<file path="config.mk">
export PLATFORM = ihp-sg13g2
export DESIGN_NAME = bufor_wyniku
export DESIGN_NICKNAME = d
export VERILOG_FILES = /design/src/rtl/konwersja_pkg.sv /design/src/rtl/licznik_bledow.sv /design/src/rtl/bufor_wyniku.sv
export SDC_FILE = /design/constraint.sdc
export NUM_CORES = 1
export LEC_CHECK = 0
export BUFFER_PORTS_ARGS = -buffer_cell sg13g2_buf_4
export CAP_MARGIN = 20
export CELL_PAD_IN_SITES_DETAIL_PLACEMENT = 0
export CELL_PAD_IN_SITES_GLOBAL_PLACEMENT = 1
export CORE_MARGIN = 24
export CORE_UTILIZATION = 40
export DETAILED_ROUTE_END_ITERATION = 7
export PLACE_DENSITY = 0.73
export SLEW_MARGIN = 20
export SYNTH_ARGS = -nofsm -noshare
export SYNTH_HDL_FRONTEND = slang
export SYNTH_SLANG_ARGS = --single-unit
</file>
<file path="constraint.sdc">
create_clock -name i_clk -period 1.4 [get_ports i_clk]
set_clock_uncertainty 0.2 [all_clocks]
set_input_delay 0.21 -clock i_clk [delete_from_list [all_inputs] [get_ports i_clk]]
set_output_delay 0.21 -clock i_clk [all_outputs]
set_load 0.01 [all_outputs]
</file>
<file path="src/rtl/konwersja_pkg.sv">
// Shared defaults and occupancy encoding for the conversion stage and its result buffer.
// Holds no logic; BITS must match the upstream conversion stage's word width.
package konwersja_pkg;

    localparam int BITS_DEF  = 32;
    localparam int CNT_W_DEF = 8;

    typedef enum logic [1:0] {
        EMPTY = 2'd0,
        ONE   = 2'd1,
        FULL  = 2'd2
    } occ_t;

endpackage

</file>
<file path="src/rtl/licznik_bledow.sv">
// Saturating event counter: +1 per cycle with i_inc, sticks at all-ones, sync active-high clear.
// Count visible one cycle after the increment edge; no backpressure.
module licznik_bledow
    import konwersja_pkg::*;
#(
    parameter int CNT_W = CNT_W_DEF
) (
    input  logic             i_clk,
    input  logic             i_rst,
    input  logic             i_inc,
    output logic [CNT_W-1:0] o_count
);

    logic [CNT_W-1:0] r_count;

    always_ff @(posedge i_clk) begin
        if (i_rst) begin
            r_count <= '0;
        end else if (i_inc && (r_count != '1)) begin
            r_count <= r_count + CNT_W'(1);
        end
    end

    assign o_count = r_count;

endmodule

</file>
<file path="src/rtl/bufor_wyniku.sv">
// 2-entry order-preserving skid buffer for converted words; 1-cycle latency EMPTY->head.
// o_ready depends only on registered occupancy (no path from i_ready); FULL ignores i_valid.
module bufor_wyniku
    import konwersja_pkg::*;
#(
    parameter int BITS  = BITS_DEF,
    parameter int CNT_W = CNT_W_DEF
) (
    input  logic             i_clk,
    input  logic             i_rst,
    input  logic             i_valid,
    input  logic [BITS-1:0]  i_result,
    input  logic             i_error,
    output logic             o_ready,
    output logic             o_valid,
    input  logic             i_ready,
    output logic [BITS-1:0]  o_result,
    output logic             o_error,
    output logic [CNT_W-1:0] o_err_count
);

    occ_t            r_state;
    occ_t            w_state_nxt;
    logic            r_wr_ptr;
    logic            r_rd_ptr;
    logic [BITS-1:0] r_mem_dat [2];
    logic            r_mem_err [2];
    logic            w_push;
    logic            w_pop;

    assign o_ready = (r_state != FULL);
    assign o_valid = (r_state != EMPTY);
    assign w_push  = i_valid && o_ready;
    assign w_pop   = o_valid && i_ready;

    always_comb begin
        w_state_nxt = r_state;
        case (r_state)
            EMPTY: if (w_push) w_state_nxt = ONE;
            ONE: begin
                if (w_push && !w_pop)      w_state_nxt = FULL;
                else if (w_pop && !w_push) w_state_nxt = EMPTY;
            end
            FULL:  if (w_pop) w_state_nxt = ONE;
            default: w_state_nxt = EMPTY;
        endcase
    end

    always_ff @(posedge i_clk) begin
        if (i_rst) begin
            r_state  <= EMPTY;
            r_wr_ptr <= 1'b0;
            r_rd_ptr <= 1'b0;
        end else begin
            r_state <= w_state_nxt;
            if (w_push) r_wr_ptr <= ~r_wr_ptr;
            if (w_pop)  r_rd_ptr <= ~r_rd_ptr;
        end
    end

    // Storage is never cleared; occupancy alone decides what is visible.
    always_ff @(posedge i_clk) begin
        if (w_push && !i_rst) begin
            r_mem_dat[r_wr_ptr] <= i_result;
            r_mem_err[r_wr_ptr] <= i_error;
        end
    end

    assign o_result = o_valid ? r_mem_dat[r_rd_ptr] : '0;
    assign o_error  = o_valid ? r_mem_err[r_rd_ptr] : 1'b0;

    licznik_bledow #(
        .CNT_W (CNT_W)
    ) u_licznik_bledow (
        .i_clk   (i_clk),
        .i_rst   (i_rst),
        .i_inc   (w_push && i_error && !i_rst),
        .o_count (o_err_count)
    );

endmodule

</file>
Yosys cells after proc, flatten, opt, wreduce, memory -nomap -nowiden:

Memories as Yosys holds them, arrays and structs flattened. A register that Yosys moved wholly into a read port is not among the register bits.
Index checks and enable logic that the tools add are counted.

* equality and inequality tests: 7
* reductions and logical operators: 14
* multiplexer cells: 13
* add/subtract/negate cells: 1
* bitwise logic cells: 2

Operator list (count)
* 32-bit two-way mux: 1
* 8-bit by 1-bit adder with 8-bit output (second input constant): 1
* 1-bit logical AND: 8
* 2-bit two-way mux: 4
* 8-bit inequality test (second input constant): 1
* 1-bit two-way mux: 7
* 2-bit inequality test (second input constant): 3
* 2-bit case mux with 3 select lines: 1
* 1-bit zero test: 3
* 3-bit inequality test (second input constant): 1
* 3-bit AND reduction: 1
* 2-bit by 1-bit equality test with 1-bit output (second input constant): 1
* 2-bit equality test (second input constant): 1
* 2-bit zero test: 1
* 1-bit NOT: 2
* 2-bit nonzero test: 1

* input port bits: 37
* logic and storage cells: 43
* RAM bits: 66
* memories: 2
* register bits: 12

Memories
* r_mem_dat: depth 2, bits a word 32, rd ports 1, clocked after memory_dff 1, wr ports 1, line bufor_wyniku.sv:26 `logic [BITS-1:0] r_mem_dat [2];`
* r_mem_err: depth 2, bits a word 1, rd ports 1, clocked after memory_dff 1, wr ports 1, line bufor_wyniku.sv:27 `logic r_mem_err [2];`

Logic depth before layout (Yosys ltp):

Gate-level depths: netlist of run 1.

* depth after elaboration: 7
* depth in mapped cells: 6
* gate-level depth less buffers: 5

By module:

Synthesis of run 1 repeated with hierarchy kept, for this count alone.

* cell total of the unflattened synthesis: 326
* area, all modules: 6778.6 um^2

By module, submodules not included
* bufor_wyniku: area each 6009.3 um^2, cells an instance 282, seq. area each 3478.2 um^2, times used 1
* licznik_bledow: area each 769.3 um^2, cells an instance 44, seq. area each 391.9 um^2, times used 1

Least setup slack after synthesis of run 1:

No wires, ideal clock.

* path kind: reg2reg
* start point: reg u_licznik_bledow.r_count[0] (netlist: u_licznik_bledow.o_count[0])
* end point: reg u_licznik_bledow.r_count[4] (netlist: u_licznik_bledow.o_count[4])
* path slack: 0.204 ns
* cell stages (with the launch flop): 5
* library setup time: 0.122 ns
* data required time: 1.078 ns
* data arrival time: 0.874 ns
* path through: dfrbpq_1 -> and3_1 -> nand4_1 -> nand4_1 -> mux2_1

* cells in the longest elaborated chain, start to end: 2

Ends and longest elaborated chain
* start: declaration: line licznik_bledow.sv:14 `logic [CNT_W-1:0] r_count;`
* start signal: assignment: line licznik_bledow.sv:20 `r_count <= r_count + CNT_W'(1);`
* branches (longest 2 deep; another with 8-bit by 1-bit adder with 8-bit output)

Several ways; the timed one is not identified.
A chain may end at the register's enable or synchronous reset.

==> results of run 1 <==
## flip-flops by register name (all words and copies together) (netlist names), named ones only
signal                    count
r_mem_dat                    64
r_mem_err                     2
r_rd_ptr                      1
r_state                       2
r_wr_ptr                      1
u_licznik_bledow.o_count      8
## cell type report
cell class | instances | share of cell area, %
Multi-Input combinational cell | 222 | 26.6
Timing Repair Buffer | 166 | 26.8
Inverter | 7 | 0.415
Clock inverter | 1 | 0.0518
Sequential cell | 79 | 36.9
Tie cell | 79 | 5.46
Clock buffer | 17 | 3.73
## where the power goes
part	internal (µW)	total, µW	switching [µW]
Sequential	3730	3910	179
Clock	861	1430	573
Combinational	790	1200	411
Total	5380	6540	1160
## metrics by stage
stage	total power (µW)	setup WS, ns	instance area, µm²	instances
2_1_floorplan	4430	0.204	7350	407
3_3_place_gp	4790	0.0786	8630	501
3_5_place_dp	4820	0.0618	8630	501
4_1_cts	6520	-0.0259	10200	563
5_1_grt	6820	-0.0974	10500	571
6_report	6540	-0.0206	10500	571
## worst max-delay path: cells and delay by family (launching register included)
family | cells | cell delay, ns
buf+inv | 3 | 0.28
simple gates | 1 | 0.10
compound gates | 1 | 0.10
flops | 1 | 0.22
## synth_stat cells
master | n | share of area (%)
dfrbpq_1 | 79 | 57
mux2_1 | 69 | 18
a21oi_1 | 39 | 5.2
nand2_1 | 35 | 3.7
nand2b_1 | 35 | 4.7
buf_1 | 11 | 1.2
nor2_1 | 9 | 0.96
inv_1 | 7 | 0.56
nand3_1 | 5 | 0.67
and3_1 | 4 | 0.75
buf_8 | 4 | 1.4
nand4_1 | 4 | 0.64
o21ai_1 | 4 | 0.54
and2_1 | 3 | 0.40
and4_1 | 3 | 0.64
buf_4 | 3 | 0.64
buf_2 | 2 | 0.27
nand3b_1 | 2 | 0.37
nor2b_1 | 2 | 0.27
a22oi_1 | 1 | 0.16
nand2b_2 | 1 | 0.21
nor2b_2 | 1 | 0.19
nor3_1 | 1 | 0.13
or2_1 | 1 | 0.13
or3_1 | 1 | 0.19
tiehi | 1 | 0.11
xnor2_1 | 1 | 0.21
xor2_1 | 1 | 0.21
## worst paths after layout
| check | start | to | slack [ns] | depth (start not counted) |
|---|---|---|---|---|
| worst max register to register | r_state[0] | r_mem_dat[0][19] | 0.08 | 6 |
| worst min register to register | r_mem_err[0] | r_mem_err[0] | 0.09 | 2 |
| worst min-delay path | r_mem_err[0] | r_mem_err[0] | 0.09 | 2 |
| worst max-delay path | flip-flop | o_result[30] | -0.02 | 5 |
## per-layer routing
layer,vias up,global-route usage (%),routed length [µm]
Metal2,1185,14.2,7540
Metal3,8,9.06,5450
Metal1,1593,-,-
Metal4,0,0,50
Metal5,-,0,0
## what timing repair did
item	CTS	global route
hold buffers	36	0
gates resized for setup	80	26
pin swaps	25	9
setup buffers	8	8
endpoints found under the setup margin	34	68
endpoints found under the hold margin	71	0
## logic make-up after synthesis
| kind of cell | Yosys count |
|---|---|
| and+or+nand+nor | 107 |
| DFF | 79 |
| muxes | 69 |
| AOI/OAI and AO/OA | 44 |
| buffers and inverters | 27 |
| xor gates and xnor gates | 2 |
| other | 1 |
==> metrics, run 1 <==
run status finished, violations left; violations in the final reports fanout limit, setup timing; RSZ-0062 raised after global routing yes; worst hold path type flip-flop to flip-flop; pin count of the biggest net entering global routing 17; cts bufs inserted 17; global-route wire length before repair 20400 µm; crit path setup slack, layout -0.0206 ns; GPL Wtd Cong 0.505; simple-gate area share of the yosys netlist 14.0%; tap cells 0; crit share post-route 101%; crit path DAT 1.01 ns; DR WL/cell 22.8 µm; worst setup path class flip-flop to primary output; I/O pin cnt 80; Worst Tran Pin Value 0.181 ns; Netlist Area Pre-Place 0.00678 mm²; Syn-to-layout area delta 54.8%; Max stage delay cell, worst path dfrbpq_2; WL final 13000 µm; fmax 0.704 GHz; VDD IR-drop max 0.00634 V; Die Span Y 178 µm; # setup viols final 4; pwr dens 623 mW/mm²; synth unique cells 28; worst skew pair latency 0.32 ns; mean area per synthesized cell 20.6 µm²; largest stage delay on the critical path 0.22 ns; root buf cell buf_4; Final #Nets 609; Placeable Area 0.0162 mm²; DR vias/cell 4.88; Slew HR 92.8%; die span in x 178 µm; Filler Cells Inserted 798; share of cells above drive strength 1 29.4%; final core occ 64.7%; critical path, cell by cell buf_8 > buf_16 > nand2b_1 > a21oi_2 > buf_8; sequential fraction of the synthesis area 57.1%; endpoint class of the critical path primary output; HPWL Detailed 9900 µm; crit path time final 1.42 ns; # clock sinks 79; max-slew violations 0; CP Max Fanout 8; CP Data Required Time 0.99 ns; multi-input logic area 0.00280 mm²; FF+latch count, synth 79; via count 2786; IO Port Bufs 79; max-fanout violation count 1; sequential cell area 0.00388 mm²; Row Count 33; worst hold slack 0.0871 ns; max-cap viol count 0; most frequent cells in the layout tiehi, dfrbpq_1, mux2_1; Synth warnings 1; die area 0.0318 mm²; number of diodes 0; Detailed Route Iter0 Violations 71; commonest non-fill, non-tap cell in the layout tiehi; Total GRT Usage 5.66%; largest family of logic cells by synthesized area multiplexers; xor and xnor area share after synthesis 0.428%; total gr overflow 0; Crit path top cell by count buf_8; TritonRoute pass-1 iters 4; compound-cell area share of the yosys netlist 5.91%; CP Launch Type flip-flop; DRC viols 0; Reg clk slew, reported paths 0.03 ns; Mapped Cells 329; initial antenna violation count 0; Antenna Violating Nets Remaining 0; mux contribution to synthesized area 18.5%; Starting Density 41.8%; CTS tree done; vias in the first global route 3129; htree depth 4; Fin Setup TNS -0.0437 ns; Hold Vio Cnt, Final 0; CTS max path bufs 2; leakage dissipation 0.461 µW
Note: power is estimated with default switching activity, not from simulation.
==> inputs of run 2 (changes only) <==
Settings changed: CORE_ASPECT_RATIO from default to 0.75.
==> run 2 against run 1 <==
Effect of this change:
- the run ends with fanout limit unresolved
- hold slack lost 0.040 ns
- sequential share of layout area is essentially flat
- clock power grew 69%
- cell count shrank 0.70%
- total power grew 13%
- worst setup slack gained 0.038 ns
- non-clock buffer count shrank 4
- utilization shrank 0.88 points
- largest cell class unchanged
- largest power group unchanged
==> metrics, run 2 (synthesized netlist as in run 1, its figures left out) <==
violations in the final reports fanout limit; Worst R2R Start r_state[1]; vias in the first global route 3073; max-slew violations 0; worst hold path type primary input to flip-flop; GR Util Metal2 12.0%; crit path DAT 0.97 ns; # clock sinks 79; via count 2782; max-cap viol count 0; die area 0.0319 mm²; r2r worst-path depth 6; leakage dissipation 0.473 µW; DP Area 0.00864 mm²; DRC viols 0; register-to-register path setup slack 0.12 ns; RSZ-0062 raised after global routing yes; dpl cells 502; die span in x 198 µm; IO Port Bufs 79; root buf cell buf_8; fmax 0.723 GHz; WL Metal4 16 µm; I/O pin cnt 80; cts bufs inserted 17; worst skew pair latency 0.29 ns; most frequent cells in the layout tiehi, buf_4, dfrbpq_1; htree depth 4; Place WS 0.0358 ns; pin count of the biggest net entering global routing 17; initial antenna violation count 0; DR vias/cell 4.91; routed length on Metal3 6180 µm; CP Data Required Time 0.99 ns; CP Max Fanout 8; share of cells above drive strength 1 27.0%; worst setup path class flip-flop to primary output; final non-filler cell area 0.0105 mm²; crit share post-route 98.8%; Die Span Y 161 µm; Worst Tran Pin Value 0.252 ns; Antenna Violating Nets Remaining 0; Placeable Area 0.0165 mm²; Starting Density 41.2%; run status finished, violations left; Layout Cells excl Fill 567; Syn-to-layout area delta 55.0%; CTS max path bufs 2; Filler Cells Inserted 790; Slew HR 90.0%; Metal4 GRT Util 0%; number of diodes 0; max-fanout violation count 1; TritonRoute pass-1 iters 4; endpoint class of the critical path primary output; Crit Reg-Reg Endpoint u_licznik_bledow.o_count[2]; Row Count 29; Hold Path Sink r_mem_err[0]; Total GRT Usage 5.50%; Final #Nets 605; most flop-heavy register r_mem_dat; Reg clk slew, reported paths 0.03 ns; crit path setup slack, layout 0.0171 ns; GPL Wtd Cong 0.512; Hold Vio Cnt, Final 0; Largest register FFs 64; total gr overflow 0; VDD IR-drop max 0.00712 V; global-route wire length before repair 19800 µm; CTS tree done; Metal3 usage 10.1%; tap cells 0; min-delay src i_valid; Metal2 wire length 6580 µm; HPWL Detailed 9810 µm; CP Launch Type flip-flop; pwr dens 706 mW/mm²; Detailed Route Iter0 Violations 107; worst hold path cell count 4; WL final 12800 µm; GR peak layer Metal2; DR WL/cell 22.5 µm; # setup viols final 0; crit path time final 1.38 ns; commonest non-fill, non-tap cell in the layout tiehi
-- run 2: what timing repair did --
action,in CTS,in global routing
setup endpoints to repair,34,68
hold buffers,36,0
pin swaps,1,13
setup buffers,2,9
gates resized for setup,28,46
endpoints found under the hold margin,71,0
-- run 2: metal layers --
layer	share of wire [%]	up-vias
Metal3	48	4
Metal4	0.13	0
Metal2	51	1188
Metal1	-	1590
Metal5	0	-
-- run 2: how the worst max path moves through the flow --
stage / cells after the start / to / startpoint / slack [ns]
after floorplan: 4 / u_licznik_bledow.o_count[4] / u_licznik_bledow.o_count[0] / 0.20
after global placement: 6 / r_mem_dat[0][14] / i_valid / 0.06
after detailed placement: 6 / r_mem_dat[0][6] / i_valid / 0.04
after CTS: 5 / o_result[15] / r_state[0] / -0.002
after global routing: 5 / o_result[14] / flip-flop / -0.07
final: 5 / o_result[14] / flip-flop / 0.02
-- run 2: critical path, cell delays in order (launching register included) --
cell and delay [ns]:
dfrbpq_2 0.20, buf_8 0.09, buf_4 0.09, nand2b_1 0.10, a21oi_2 0.11, buf_8 0.09
-- run 2: area by class of cell --
type / instances / area [µm²] / share of cell area (%)
multi-input cells: 222 / 2760 / 26.2
clock inverters: 1 / 5.44 / 0.0518
inverters: 7 / 38.1 / 0.363
clock buffers: 17 / 749 / 7.13
repair buffers: 162 / 2510 / 23.9
tie cells: 79 / 573 / 5.45
flip-flops and latches: 79 / 3880 / 36.9
-- run 2: stage by stage --
stage	power (µW)	hold slack, ns	setup TNS, ns	util [%]
2_1_floorplan	4430	0.0680	0	-
3_3_place_gp	4800	0.0803	0	52.5
3_5_place_dp	4820	0.0893	0	52.5
4_1_cts	7370	0.0364	-0.00190	61.5
5_1_grt	7710	0.0597	-0.413	63.8
6_report	7420	0.0467	0	63.8
-- run 2: where the power goes --
part	switching, µW	internal (µW)
clock network	711	1710
logic	376	706
registers	189	3730
